==> src/rtl/counter4_monitor.sv <==
// counter4_monitor: receive-side checker for the 4-bit en/rst pulse counter
//
// Ports:
//   GCLK_Pad      in   system clock, rising edge
//   rst_n_Pad     in   synchronous active-low reset
//   en_Pad        in   counter enable pulse seen by the counter this cycle
//   ctr_rst_Pad   in   counter reset pulse seen by the counter this cycle
//   chk_en_Pad    in   1 = compare, 0 = model tracks without comparing
//   count_Pad     in   count value returned by the counter (LAT cycles late)
//   locked_Pad    out  model synchronised to the counter
//   exp_Pad       out  current model value
//   mismatch_Pad  out  one-cycle pulse per failed compare
//   fail_Pad      out  sticky, set on first mismatch
//   err_cnt_Pad   out  saturating mismatch count
//   first_exp_Pad out  expected value of first mismatch
//   first_act_Pad out  actual value of first mismatch
module counter4_monitor #(
   parameter int WIDTH = 4,
   parameter int LAT   = 1,
   parameter int ERRW  = 8
) (
   input  logic             GCLK_Pad,
   input  logic             rst_n_Pad,
   input  logic             en_Pad,
   input  logic             ctr_rst_Pad,
   input  logic             chk_en_Pad,
   input  logic [WIDTH-1:0] count_Pad,
   output logic             locked_Pad,
   output logic [WIDTH-1:0] exp_Pad,
   output logic             mismatch_Pad,
   output logic             fail_Pad,
   output logic [ERRW-1:0]  err_cnt_Pad,
   output logic [WIDTH-1:0] first_exp_Pad,
   output logic [WIDTH-1:0] first_act_Pad
);
   typedef enum logic {SYNC, TRACK} state_t;
   state_t           state_q, state_d;
   logic [WIDTH-1:0] exp_q, exp_d;
   logic [WIDTH-1:0] pipe_q [LAT];
   logic [WIDTH-1:0] pipe_d [LAT];
   logic [LAT-1:0]   pv_q, pv_d;
   logic             mis_q, mis_d;
   logic             fail_q, fail_d;
   logic [ERRW-1:0]  err_q, err_d;
   logic [WIDTH-1:0] fe_q, fe_d;
   logic [WIDTH-1:0] fa_q, fa_d;
   logic             track, push_v, bad;
   always_comb begin
      track   = state_q == TRACK;
      // a ctr_rst seen in SYNC both locks the model and pushes a valid 0
      push_v  = track | ctr_rst_Pad;
      state_d = push_v ? TRACK : SYNC;
      exp_d   = ctr_rst_Pad ? '0 : (track & en_Pad) ? exp_q + WIDTH'(1) : exp_q;
      pipe_d[0] = exp_d;
      pv_d[0]   = push_v;
      for (int k = 1; k < LAT; k++) begin
         pipe_d[k] = pipe_q[k-1];
         pv_d[k]   = pv_q[k-1];
      end
      // the oldest stage lines up with the value now on count_Pad
      bad    = pv_q[LAT-1] & chk_en_Pad & (pipe_q[LAT-1] != count_Pad);
      mis_d  = bad;
      err_d  = (bad && err_q != '1) ? err_q + ERRW'(1) : err_q;
      fail_d = fail_q | bad;
      fe_d   = (bad & ~fail_q) ? pipe_q[LAT-1] : fe_q;
      fa_d   = (bad & ~fail_q) ? count_Pad : fa_q;
   end
   always_ff @(posedge GCLK_Pad) begin
      if (!rst_n_Pad) begin
         state_q <= SYNC;
         exp_q   <= '0;
         pipe_q  <= '{default: '0};
         pv_q    <= '0;
         mis_q   <= 1'b0;
         fail_q  <= 1'b0;
         err_q   <= '0;
         fe_q    <= '0;
         fa_q    <= '0;
      end else begin
         state_q <= state_d;
         exp_q   <= exp_d;
         pipe_q  <= pipe_d;
         pv_q    <= pv_d;
         mis_q   <= mis_d;
         fail_q  <= fail_d;
         err_q   <= err_d;
         fe_q    <= fe_d;
         fa_q    <= fa_d;
      end
   end
   assign locked_Pad    = state_q == TRACK;
   assign exp_Pad       = exp_q;
   assign mismatch_Pad  = mis_q;
   assign fail_Pad      = fail_q;
   assign err_cnt_Pad   = err_q;
   assign first_exp_Pad = fe_q;
   assign first_act_Pad = fa_q;
endmodule

==> config.mk <==
export PLATFORM = ihp-sg13g2
export DESIGN_NAME = counter4_monitor
export DESIGN_NICKNAME = d
export VERILOG_FILES = /design/src/rtl/counter4_monitor.sv
export SDC_FILE = /design/constraint.sdc
export NUM_CORES = 1
export LEC_CHECK = 0
export BUFFER_PORTS_ARGS = -buffer_cell sg13g2_buf_2
export CORE_AREA = 24 24 87 90
export DETAILED_ROUTE_END_ITERATION = 10
export DIE_AREA = 0 0 111 114
export HOLD_SLACK_MARGIN = 0.03
export PLACE_DENSITY = 0.87
export SETUP_SLACK_MARGIN = 0.2
export SKIP_LAST_GASP = 1
export SYNTH_ARGS = -nofsm -noshare
export SYNTH_HDL_FRONTEND = slang
export SYNTH_SLANG_ARGS = --single-unit
==> constraint.sdc <==
create_clock -name GCLK_Pad -period 2.1 [get_ports GCLK_Pad]
set_input_delay 0 -clock GCLK_Pad [delete_from_list [all_inputs] [get_ports GCLK_Pad]]
set_output_delay 0 -clock GCLK_Pad [all_outputs]
set_load 0.01 [all_outputs]
Yosys cells after proc, flatten, opt, wreduce, memory -nomap -nowiden
Cells that the tools add are included.
Word-level totals
  bits of input ports: 9
  logic and storage cells: 23
  bits in registers: 24
  output and inout port bits: 23
Cells by class
  bitwise logic cells: 8
  reduce and logical (&&, ||, !) cells: 2
  add/sub/neg operators: 2
  multiplexer cells: 1
  equality and inequality tests: 2
Operator list (count)
  adder 8 x 1 -> 8 bit (second input constant): 1
  != test 8 bit (second input constant): 1
  adder 4 x 1 -> 4 bit (second input constant): 1
  bitwise AND 1 bit: 4
  != test 4 bit: 1
  inverter 1 bit: 2
  bitwise OR 1 bit: 2
  OR reduction 2 bit: 1
  logical AND 1 bit: 1
  two-way mux 1 bit: 1

Depth between registers and ports, before layout
Gate-level depths: netlist of run 1.
  depth in word-level cells: 3
  mapped depth: 4
  gate-level depth less buffers: 4

Worst setup path before layout of run 1
No wires, ideal clock.
  path kind: register to register
  from: register pipe_q[1] in the netlist's numbering
  to: register fa_q[0] (netlist: first_act_Pad[0])
  path buffers: 0
  data required time: 1.982 ns
  clock period less this slack: 1.097 ns
  setup time: 0.118 ns
  arrival: 0.979 ns
  cell stages (with the launch flop): 5
  path slack: 1.003 ns
  path through: dfrbpq_1 -> xor2_1 -> nor4_2 -> nor3_2 -> mux2_1
On the way
  cells in the longest elaborated chain, start to end: 3
RTL lines
  start: declaration: RTL line 39  | logic [WIDTH-1:0] pipe_q [LAT];
  start signal: assignment: RTL line 82  | pipe_q <= pipe_d;
  != test 4 bit: RTL line 61  | bad = pv_q[LAT-1] & chk_en_Pad & (pipe_q[LAT-1] != count_Pad);
  bitwise AND 1 bit: RTL line 61
  bitwise AND 1 bit: RTL line 66  | fa_d = (bad & ~fail_q) ? count_Pad : fa_q;
  end signal: assignment: RTL line 78  | fa_q <= '0;
  end signal: assignment: RTL line 88  | fa_q <= fa_d;
  end: declaration: RTL line 46  | logic [WIDTH-1:0] fa_q, fa_d;
No other way between the ends.
A chain may end at the register's enable or synchronous reset.

Worst setup path in the final report of run 1
  from: register err_q[1] (netlist: err_cnt_Pad[1])
  to: register err_q[4] (netlist: err_cnt_Pad[4])
On the way
  cells in the longest elaborated chain, start to end: 2
  elaborated cells between the ends (all ways): 3
  classes of those cells: add/sub: 1; eq/ne: 1; reduce/logical: 1
RTL lines
  start: declaration: RTL line 44  | logic [ERRW-1:0] err_q, err_d;
  start signal: assignment: RTL line 86  | err_q <= err_d;
  parallel branches: the longest is 2 deep, another holds adder 8 x 1 -> 8 bit
Several ways; the timed one is not identified.

==> results of run 1 <==
[layout make-up]
| class | instances | area [um2] |
|---|---|---|
| flip-flops and latches | 23 | 1127 |
| inverters | 7 | 38.10 |
| multi-input cells | 85 | 976.1 |
| tie cells | 23 | 166.9 |
| repair buffers | 38 | 341.1 |
| fillers | 177 | 1103 |
| clock inverters | 1 | 5.443 |
| clock buffers | 5 | 45.36 |
[sequential cells by signal (all words and copies together) (netlist names)]
name           flops
mismatch_Pad       1
first_act_Pad      4
first_exp_Pad      4
fail_Pad           1
pipe_q             4
err_cnt_Pad        8
locked_Pad         1
[placed cells by master, fill, tap and decap left out, drive strengths merged]
| cell | instances |
|---|---|
| buf | 42 |
| dfrbpq | 23 |
| tiehi | 23 |
| and2 | 20 |
| nor2 | 15 |
| mux2 | 14 |
| inv | 8 |
| nor4 | 8 |
| xor2 | 6 |
| nand2 | 4 |
| nand4 | 3 |
| nand3 | 3 |
| xnor2 | 2 |
| o21ai | 2 |
| nor3 | 2 |
| or4 | 2 |
| nand2b | 1 |
| a221oi | 1 |
| or2 | 1 |
| a21oi | 1 |
| dlygate4sd3 | 1 |
[metal layers]
metal / part of all wire, % / wire (um) / global-route usage [%]
Metal2: 59 / 2472 / 13.96
Metal3: 39 / 1617 / 6.706
Metal4: 2.6 / 110 / 0
Metal5: 0 / 0 / 0
[stage by stage]
| step | util (%) | hold slack (ns) | total power (W) | std cells | cell area [um2] |
|---|---|---|---|---|---|
| after detailed placement | 69.23 | 0.1999 | 0.0006661 | 175 | 2633 |
| after CTS | 70.99 | 0.04474 | 0.0008018 | 182 | 2700 |
| after global routing | 70.99 | 0.03538 | 0.0008269 | 182 | 2700 |
| after floorplan | - | 0.1250 | 0.0006446 | 141 | 2330 |
| after global placement | 69.23 | 0.2009 | 0.0006643 | 175 | 2633 |
| final | 70.99 | 0.05299 | 0.0007968 | 182 | 2700 |
[power groups by stage]
stage,clock network (W),logic [W],registers [W]
4_1_cts,0.000146,0.0000526,0.000603
5_1_grt,0.000166,0.0000587,0.000602
6_report,0.000140,0.0000532,0.000604
2_1_floorplan,0,0.0000293,0.000615
3_3_place_gp,0,0.0000500,0.000614
3_5_place_dp,0,0.0000512,0.000615
[worst register-to-register path: stages (launching register included)]
cell      delay, ns
dfrbpq_1       0.25
nand3_1        0.25
nor4_2         0.29
nor4_1         0.13
mux2_1         0.15
[worst min path at each step]
stage               slack [ns]  cells past startpoint          from          endpoint
CTS                       0.04                      4        en_Pad         pipe_q[0]
floorplan                 0.13                      2   ctr_rst_Pad        locked_Pad
detailed placement        0.20                      3   ctr_rst_Pad        locked_Pad
finish                    0.05                      4        en_Pad         pipe_q[0]
global placement          0.20                      3   ctr_rst_Pad        locked_Pad
global route              0.04                      3  count_Pad[3]  first_act_Pad[3]
[cell families (layout without fill, tap and decap cells)]
group / count (synthesis) / after routing
muxes: 14 / 14
xor gates and xnor gates: 8 / 8
and+or+nand+nor: 59 / 59
DFF: 23 / 23
AOI/OAI and AO/OA: 4 / 4
buffers and inverters: 10 / 51
other: 1 / 23
==> results by group, run 1 <==
Power and ir drop
  – Sw Share: around 16%
  – Clock power frac: between 10% and 20%
  – Internal power: around 0.00067 W
  – Maximum vdd drop: 2.507 mV
  – Logic pwr share: under 10%
  – Switching power total: about 0.00013 W
  – Flop pwr share: 75.7%
  – Pwr dens: 295.1 nW/um2
  – Leakage: about 84 nW

Setup path
  – CP top delay family: simple AND/OR/NAND/NOR gates
  – Critical path required time: between 2 and 2.5 ns
  – CP Buf/Inv Count: 0
  – Reg2Reg Depth: 4
  – Critical Path AT: about 1.3 ns
  – Worst R2R Setup Slack: approximately 0.91 ns
  – Worst path depth: 4
  – FF-to-FF End: err_cnt_Pad[4]
  – CP Max Fanout: 6
  – CP Capture Type: flop
  – Critical-path cell list: nand3_1 -> nor4_2 -> nor4_1 -> mux2_1
  – Worst reg2reg startpoint: err_cnt_Pad[1]
  – CP Launch Type: flop
  – Crit path largest cell delay: 0.29 ns
  – Slowest CP cell: nor4_2
  – Setup CP Type: reg2reg
  – Crit. Startpoint: err_cnt_Pad[1]
  – CP endpoint: err_cnt_Pad[4]

Timing
  – Minimum clock period: approximately 1.2 ns
  – Final Skew: between 0.005 and 0.006 ns
  – Max Fclk: 841.1 MHz
  – Setup TNS: 0 ns
  – Max transition margin: between 80% and 90%
  – Final Max Slew Viols: 0
  – Hold Fails Final Rpt: 0
  – Slew at the pin closest to its max-slew limit: around 0.36 ns
  – Max-fanout violation count: 0
  – Worst Setup Slack, final: 0.9111 ns
  – Final cycle utilization of the critical path: 56.61%
  – Final setup fails: 0
  – RSZ-0062 raised after global routing: no

Flow run
  – Max_cap viols: 0

Logic synthesis
  – Synthesized instance count: roughly 120
  – YS warnings: 1
  – Post-synthesis mux area share: roughly an eighth
  – XOR/XNOR Fraction of Synth Area: under 10%
  – Top-count cell post-synth: dfrbpq_1
  – Synth cell count leaders: dfrbpq_1, and2_1, nor2_1
  – Largest family of logic cells by synthesized area: simple AND/OR/NAND/NOR gates
  – Post-Syn Area: about 2200 um2
  – Post-Syn Area per Cell: roughly 18 um2
  – Count of cell types in the netlist: 23
  – Post-synth top flop: dfrbpq_1
  – Synth area leader: dfrbpq_1
  – Area share of and/or/nand/nor cells after synthesis: between 20% and 30%
  – Register area share after synthesis: 51.92%
  – Compound-Gate Fraction of Synth Area: slightly below 2%
  – Yosys top cell area share: about half
  – Largest cells by area after synthesis: dfrbpq_1, mux2_1, and2_1
  – Synthesized flop and latch total: 23

Die
  – Tap cells: 0
  – # rows: 16
  – Core area: about 3800 um2
  – Starting density of the core: between 50% and 60%
  – Die H: ~110 um
  – # IOs: 32
  – Die area: around 13,000 um2
  – Die X: around 110 um

Routing
  – 1st-pass router iterations: 4
  – Initial DRC count: 85
  – DRC Markers: 0
  – Routed via count: 977
  – Vias/cell: roughly 5.4
  – DR WL/cell: roughly 23 um
  – Post-DRT Antenna Nets: 0
  – Routed WL: roughly 4.2 mm

Finish
  – Nets: between 150 and 200
  – Diodes inserted: 0
  – Area grow syn2layout: 24.41%
  – Share of cells above drive strength 1: between 20% and 30%

Placement
  – Place WS: approximately 0.95 ns
  – Port bufs: 31
  – Post-detail-place hpwl: 3.400 mm
  – Routability cong.: just over 0.5

Worst hold path
  – Hold WC Path Type: in2reg

Run status
  – Status: finished, final reports clean

CTS
  – Worst-skew pair later-pin latency: roughly 0.2 ns
  – CTS Sinks: 23
  – # H-tree levels: 2
  – CTS Hold Bufs: 1
  – Num CTS Buffers: 5
  – PostCTS Resize Cnt: 0
  – Clk buf depth: 2
  – Root Driver: buf_2
  – Setup bufs post-CTS: 0
  – Clock Pin Slew Worst Setup and Hold Paths: about 0.07 ns
  – CTS tree: built

GRT
  – Vias in the first global route: 1,001
  – Gr usage total: roughly 4.9%
  – First-pass GRT wire length: 6.580 mm
  – Global route total overflow: 0
  – Initial antenna violation count: 0
  – Largest net degree at the start of global routing: 9
Note: power is estimated with default switching activity, not from simulation.
==> run 2, diff against run 1 <==
ABC_AREA = 1   (was not set)
CORE_AREA = not set   (was 24 24 87 90)
CORE_MARGIN = 24   (was not set)
CORE_UTILIZATION = 52   (was not set)
DIE_AREA = not set   (was 0 0 111 114)
PLACE_DENSITY = 0.83   (was 0.87)
clock period = 1.22 ns   (was 2.1 ns; I/O delays follow)
==> results by group, run 2 <==
Run status
  – Status: finished, final reports clean (unchanged)

Power and ir drop
  – Internal power: 0.001200 W (was 0.0006707 W)
  – Maximum vdd drop: 4.313 mV (was 2.507 mV)
  – Sw Share: 16.86% (was 15.81%)
  – Switching power total: 0.0002434 W (was 0.0001259 W)
  – Clock power frac: 18.5% (was 17.6%)
  – Leakage: 62.08 nW (was 83.97 nW)
  – Pwr dens: 511.1 nW/um2 (was 295.1 nW/um2)
  – Logic pwr share: 8.5% (was 6.7%)
  – Flop pwr share: 73.0% (was 75.7%)

Setup path
  – Critical path required time: 1.30 ns (was 2.19 ns)
  – Critical Path AT: 1.12 ns (was 1.27 ns)
  – CP Launch Type: input port (was flop)
  – Setup CP Type: in2reg (was reg2reg)
  – CP Max Fanout: 7 (was 6)
  – CP Capture Type: flop (unchanged)

Timing
  – Max-fanout violation count: 0 (unchanged)
  – RSZ-0062 raised after global routing: yes (was no)
  – Setup TNS: 0 ns (unchanged)
  – Worst Setup Slack, final: 0.1834 ns (was 0.9111 ns)
  – Max Fclk: around 960 MHz
  – Hold Fails Final Rpt: 0 (unchanged)
  – Slew at the pin closest to its max-slew limit: 0.1942 ns (was 0.3609 ns)
  – Minimum clock period: roughly 1.0 ns
  – Max transition margin: 92.25% (was 85.61%)
  – Final Skew: 0.009515 ns (was 0.005944 ns)
  – Final cycle utilization of the critical path: 84.97%
  – Final Max Slew Viols: 0 (unchanged)
  – Final setup fails: 0 (unchanged)

Routing
  – Initial DRC count: 123 (was 85)
  – Metal2 Wirelength: 2.742 mm (was 2.472 mm)
  – Post-DRT Antenna Nets: 0 (unchanged)
  – Routed via count: 1,074 (was 977)
  – Vias/cell: 5.042 (was 5.368)
  – DR WL/cell: 21.19 um (was 23.08 um)
  – Metal3 WL: 1.670 mm (was 1.617 mm)
  – Routed WL: 4.514 mm (was 4.200 mm)
  – 1st-pass router iterations: 4 (unchanged)
  – Metal4 wire length: 102 um (was 110 um)
  – DRC Markers: 0 (unchanged)

Die
  – # IOs: 32 (unchanged)
  – Core area: 3511 um2 (was 3803 um2)
  – Die X: 110.0 um (was 111 um)
  – Starting density of the core: 56.95% (was 57.06%)
  – Die H: 110.0 um (was 114 um)
  – Die area: 12,100 um2 (was 12,650 um2)
  – # rows: 15 (was 16)
  – Tap cells: 0 (unchanged)

Finish
  – Diodes inserted: 0 (unchanged)
  – Commonest non-fill, non-tap cell in the layout: buf_2 (unchanged)
  – Share of cells above drive strength 1: 30.05% (was 22.53%)
  – Area grow syn2layout: 41.29% (was 24.41%)
  – Non-filler cells in the finished layout: 213 (was 182)
  – Most frequent cells in the layout: buf_2, nor2_1, tiehi (was buf_2, dfrbpq_1, tiehi)
  – Nets: 221 (was 192)
  – Max reg flops: 8 (unchanged)

GRT
  – Initial antenna violation count: 0 (unchanged)
  – Largest net degree at the start of global routing: 9 (unchanged)
  – Global route total overflow: 0 (unchanged)
  – Gr usage total: 5.296% (was 4.914%)
  – First-pass GRT wire length: 6.832 mm (was 6.580 mm)
  – Vias in the first global route: 1,034 (was 1,001)

Logic synthesis
  – Area share of and/or/nand/nor cells after synthesis: 29.04% (was 26.00%)
  – Yosys top cell area share: 56.35% (was 51.92%)
  – Compound-Gate Fraction of Synth Area: 4.265% (was 1.923%)
  – Top-count cell post-synth: nor2_1 (was dfrbpq_1)
  – Synthesized instance count: 127 (was 119)
  – Post-Syn Area per Cell: 15.74 um2 (was 18.24 um2)
  – Count of cell types in the netlist: 19 (was 23)
  – Register area share after synthesis: 56.35% (was 51.92%)
  – Synthesized flop and latch total: 23 (unchanged)
  – Post-Syn Area: 1999 um2 (was 2170 um2)
  – Largest cells by area after synthesis: dfrbpq_1, nor2_1, nor3_1 (was dfrbpq_1, mux2_1, and2_1)
  – YS warnings: 1 (unchanged)
  – Synth cell count leaders: nor2_1, dfrbpq_1, nand2_1 (was dfrbpq_1, and2_1, nor2_1)
  – Synth area leader: dfrbpq_1 (unchanged)
  – Post-synthesis mux area share: 0% (was 11.71%)
  – XOR/XNOR Fraction of Synth Area: 5.808% (was 5.351%)
  – Largest family of logic cells by synthesized area: simple AND/OR/NAND/NOR gates (unchanged)
  – Post-synth top flop: dfrbpq_1 (unchanged)

Flow run
  – Max_cap viols: 0 (unchanged)

CTS
  – Root Driver: buf_2 (unchanged)
  – Num CTS Buffers: 5 (unchanged)
  – Clk buf depth: 2 (unchanged)
  – # H-tree levels: 2 (unchanged)
  – Worst-skew pair later-pin latency: 0.21 ns (was 0.20 ns)
  – CTS Sinks: 23 (unchanged)
  – CTS tree: built (unchanged)
  – Clock Pin Slew Worst Setup and Hold Paths: 0.07 ns (about the same)

Placement
  – Post-detail-place hpwl: 3.298 mm (was 3.400 mm)
  – Port bufs: 31 (unchanged)
  – Routability cong.: 0.4980 (was 0.5069)
  – Place WS: 0.06344 ns (was 0.9453 ns)
  – Placed Instances: 185 (was 175)

Worst hold path
  – Hold WC Path Type: in2reg (unchanged)
run 2: changes by cell type after synthesis, sizes merged, moves of 8 or more:
cell   previous run  this run
and2             20         1
mux2             14         0
nand2             4        17
nor2             15        27
nor3              2        14
nor4              8         0
run 2: cell families (layout without fill, tap and decap cells):
| group | count (synthesis) | in the layout |
|---|---|---|
| flip-flops | 23 | 23 |
| XOR/XNOR | 8 | 8 |
| other | 1 | 23 |
| buffers and inverters | 15 | 79 |
| AO/OA/AOI/OAI | 9 | 9 |
| AND/OR/NAND/NOR | 71 | 71 |
run 2: worst paths after layout:
path,startpoint,endpoint,slack [ns],cells after the start
setup / recovery,count_Pad[1],err_cnt_Pad[3],0.18,10
setup reg to reg,err_cnt_Pad[1],err_cnt_Pad[3],0.18,7
hold / removal,en_Pad,pipe_q[0],0.05,5
hold reg to reg,err_cnt_Pad[4],err_cnt_Pad[4],0.33,2
run 2: metrics by stage:
stage	hold WS [ns]	util [%]	power, W	area [um2]
final	0.04511	80.47	0.001444	2825
after global routing	0.05348	80.47	0.001497	2825
after CTS	0.05089	77.00	0.001435	2703
after detailed placement	0.1930	70.70	0.001168	2482
after global placement	0.1886	70.70	0.001164	2482
after floorplan	0.08554	-	0.001122	2165
run 2: what timing repair did:
action | in CTS | in global routing
hold endpoints to repair | 9 | 0
resized for setup | 7 | 15
endpoints found under the setup margin | 16 | 18
hold buffers | 6 | 0
setup buffers | 6 | 8
pin swaps | 4 | 8
run 2: area by class of cell:
class | instances | area [um2]
clock inverter | 1 | 5.443
inverter | 14 | 79.83
fill | 136 | 685.8
tie | 23 | 166.9
multi-input combinational | 88 | 840.1
timing repair buffer | 57 | 533.4
clock buffer | 7 | 59.88
sequential | 23 | 1139
run 2: critical path: stages:
cell and delay, ns:
dlygate4sd3_1 0.38, buf_2 0.09, xor2_1 0.09, nor2_1 0.08, nand2_1 0.07, nand2_2 0.06, inv_1 0.11, nand2_2 0.08
nand2_1 0.08, a21oi_2 0.06
run 2: routing by layer:
metal	up-vias	share of wire, %	GRT usage [%]
Metal2	476	61	14.91
Metal4	0	2.3	0
Metal1	569	-	-
Metal5	-	0	0
Metal3	29	37	7.215
run 2: power by group through the flow:
stage          Sequential [W]  Clock, W  Combinational [W]
2_1_floorplan         0.00108         0          0.0000448
3_3_place_gp          0.00107         0          0.0000907
3_5_place_dp          0.00107         0          0.0000945
4_1_cts               0.00105  0.000271           0.000110
5_1_grt               0.00105  0.000310           0.000135
6_report              0.00105  0.000268           0.000122
==> run 3, diff against run 2 <==
clock period = 1.05 ns   (was 1.22 ns; I/O delays follow)
==> results by group, run 3 (synthesis gave the netlist of run 2 again) <==
Power and ir drop
  – Overall power: 0.001678 W (was 0.001444 W)
  – Pwr dens: 562.6 nW/um2 (was 511.1 nW/um2)
  – Maximum vdd drop: 3.364 mV (was 4.313 mV)
  – Leakage: 57.25 nW (was 62.08 nW)

Timing
  – RSZ-0062 raised after global routing: yes (unchanged)
  – Final cycle utilization of the critical path: 100.9%
  – Max-fanout violation count: 0 (unchanged)
  – Final Skew: 0.01103 ns (was 0.009515 ns)
  – Minimum clock period: 1.059 ns
  – Hold Fails Final Rpt: 0 (unchanged)
  – Setup TNS: -0.01331 ns (was 0 ns)
  – Max Fclk: roughly 940 MHz
  – Slew at the pin closest to its max-slew limit: 0.1744 ns (was 0.1942 ns)
  – Worst Setup Slack, final: -0.009481 ns (was 0.1834 ns)
  – Max transition margin: 93.04% (was 92.25%)
  – Final setup fails: 2 (was 0)
  – Final Max Slew Viols: 0 (unchanged)

Placement
  – Place WS: -0.03417 ns (was 0.06344 ns)
  – Post-detail-place hpwl: 3.280 mm (was 3.298 mm)
  – Port bufs: 31 (unchanged)
  – Routability cong.: 0.5043 (was 0.4980)

Setup path
  – CP endpoint: first_exp_Pad[0] (was err_cnt_Pad[3])
  – Crit. Startpoint: pipe_q[1] (was count_Pad[1])
  – Reg2Reg Depth: 9 (was 7)
  – Crit-path most repeated cell: nor2_2
  – Worst R2R Setup Slack: -0.009 ns (was 0.18 ns)
  – CP Capture Type: flop (unchanged)
  – CP Launch Type: flop (was input port)
  – Critical Path AT: 1.14 ns (was 1.12 ns)
  – Crit path largest cell delay: 0.22 ns (was 0.38 ns)
  – Critical-path cell list: xor2_1 -> nor2_1 -> nand2_1 -> nand2_2 -> nor2_2 -> buf_8 -> inv_8 -> nor2_2 -> nor3_2 (was dlygate4sd3_1 -> buf_2 -> xor2_1 -> nor2_1 -> nand2_1 -> nand2_2 -> inv_1 -> nand2_2 -> nand2_1 -> a21oi_2)
  – Slowest CP cell: dfrbpq_2 (was dlygate4sd3_1)
  – CP Max Fanout: 8 (was 7)
  – FF-to-FF End: first_exp_Pad[0] (was err_cnt_Pad[3])
  – Worst reg2reg startpoint: pipe_q[1] (was err_cnt_Pad[1])
  – Setup CP Type: reg2reg (was in2reg)
  – Critical path required time: 1.13 ns (was 1.30 ns)

GRT
  – Largest net degree at the start of global routing: 9 (unchanged)
  – Initial antenna violation count: 0 (unchanged)
  – Metal3 Usage GRT: 7.865% (was 7.215%)
  – First-pass GRT wire length: 7.286 mm (was 6.832 mm)
  – Global routing usage on Metal2: 15.10% (was 14.91%)
  – Gr usage total: 5.523% (was 5.296%)
  – Global route hottest layer: Metal2 (unchanged)
  – Global route total overflow: 0 (unchanged)
  – Vias in the first global route: 1,126 (was 1,034)
  – Global-route Metal4 utilization: 0% (unchanged)

Die
  – Die H: 110.0 um (unchanged)
  – Starting density of the core: 56.95% (unchanged)
  – # rows: 15 (unchanged)
  – Die X: 110.0 um (unchanged)
  – Tap cells: 0 (unchanged)
  – # IOs: 32 (unchanged)
  – Core area: 3511 um2 (unchanged)
  – Die area: 12,100 um2 (unchanged)

CTS
  – CTS Sinks: 23 (unchanged)
  – Clock Pin Slew Worst Setup and Hold Paths: 0.07 ns (about the same)
  – Root Driver: buf_2 (unchanged)
  – Clk buf depth: 2 (unchanged)
  – Worst-skew pair later-pin latency: 0.21 ns (about the same)
  – Num CTS Buffers: 5 (unchanged)
  – CTS tree: built (unchanged)
  – # H-tree levels: 2 (unchanged)

Routing
  – Metal3 WL: 1.943 mm (was 1.670 mm)
  – Routed WL: 4.851 mm (was 4.514 mm)
  – Metal4 wire length: 97 um (was 102 um)
  – Post-DRT Antenna Nets: 0 (unchanged)
  – Initial DRC count: 114 (was 123)
  – Routed via count: 1,136 (was 1,074)
  – Vias/cell: 5.259 (was 5.042)
  – Metal2 Wirelength: 2.811 mm (was 2.742 mm)
  – 1st-pass router iterations: 4 (unchanged)
  – DRC Markers: 0 (unchanged)
  – DR WL/cell: 22.46 um (was 21.19 um)

Finish
  – Most frequent cells in the layout: buf_2, tiehi, buf_1 (was buf_2, nor2_1, tiehi)
  – Diodes inserted: 0 (unchanged)
  – Commonest non-fill, non-tap cell in the layout: buf_2 (unchanged)
  – Nets: 225 (was 221)
  – Share of cells above drive strength 1: 38.43% (was 30.05%)
  – Area grow syn2layout: 49.18% (was 41.29%)
  – Max reg flops: 8 (unchanged)

Run status
  – Status: complete, but fails checks (was finished, final reports clean)
  – Failing checks: setup timing

Worst hold path
  – Hold WC Path Type: in2reg (unchanged)

Flow run
  – Max_cap viols: 0 (unchanged)
==> run 3: power by group <==
| part | internal [W] | switching (W) |
|---|---|---|
| clock network | 0.000109 | 0.000180 |
| logic | 0.0000753 | 0.0000893 |
| registers | 0.00121 | 0.0000107 |
| total | 0.00140 | 0.000280 |
==> run 3: worst min-delay path by stage <==
stage                  from                to  slack, ns  depth (start not counted)
6_report          rst_n_Pad    err_cnt_Pad[4]       0.05                          3
5_1_grt              en_Pad         pipe_q[0]       0.04                          5
4_1_cts           rst_n_Pad    err_cnt_Pad[4]       0.03                          3
3_5_place_dp   count_Pad[2]  first_act_Pad[2]       0.19                          3
3_3_place_gp    ctr_rst_Pad        locked_Pad       0.19                          3
2_1_floorplan     rst_n_Pad    err_cnt_Pad[0]       0.09                          2
==> run 3: layer usage <==
metal / vias up / part of all wire [%]
Metal4: 0 / 2.0
Metal5: - / 0
Metal1: 577 / -
Metal2: 529 / 58
Metal3: 30 / 40
==> run 3: final cells by class <==
cell class	count	area, um2
tie	23	166.9
multi-input combinational	88	887.2
fill	121	528.0
timing repair buffer	61	631.4
inverter	14	97.98
sequential	23	1141
clock buffer	6	52.62
clock inverter	1	5.443
==> run 3: repair_timing <==
| item | CTS | global route |
|---|---|---|
| resized for setup | 15 | 16 |
| hold endpoints to repair | 8 | 0 |
| pin swaps | 4 | 13 |
| setup endpoints to repair | 18 | 19 |
| hold buffers | 7 | 0 |
| setup buffers | 9 | 3 |
| gates cloned | 0 | 0 |
==> run 3: critical path, delay by kind of cell (launching register included) <==
| kind | cells | cell delay, ns |
|---|---|---|
| xor gates and xnor gates | 1 | 0.13 |
| buffers and inverters | 2 | 0.15 |
| DFF | 1 | 0.22 |
| and+or+nand+nor | 6 | 0.44 |
==> run 3: stage by stage <==
| step | area, um2 | utilization, % | hold WS, ns | std cells |
|---|---|---|---|---|
| after floorplan | 2210 | - | 0.08554 | 149 |
| after global placement | 2566 | 73.07 | 0.1902 | 190 |
| after detailed placement | 2566 | 73.07 | 0.1878 | 190 |
| after CTS | 2879 | 82.02 | 0.03059 | 213 |
| after global routing | 2983 | 84.96 | 0.03739 | 216 |
| final | 2983 | 84.96 | 0.04606 | 216 |
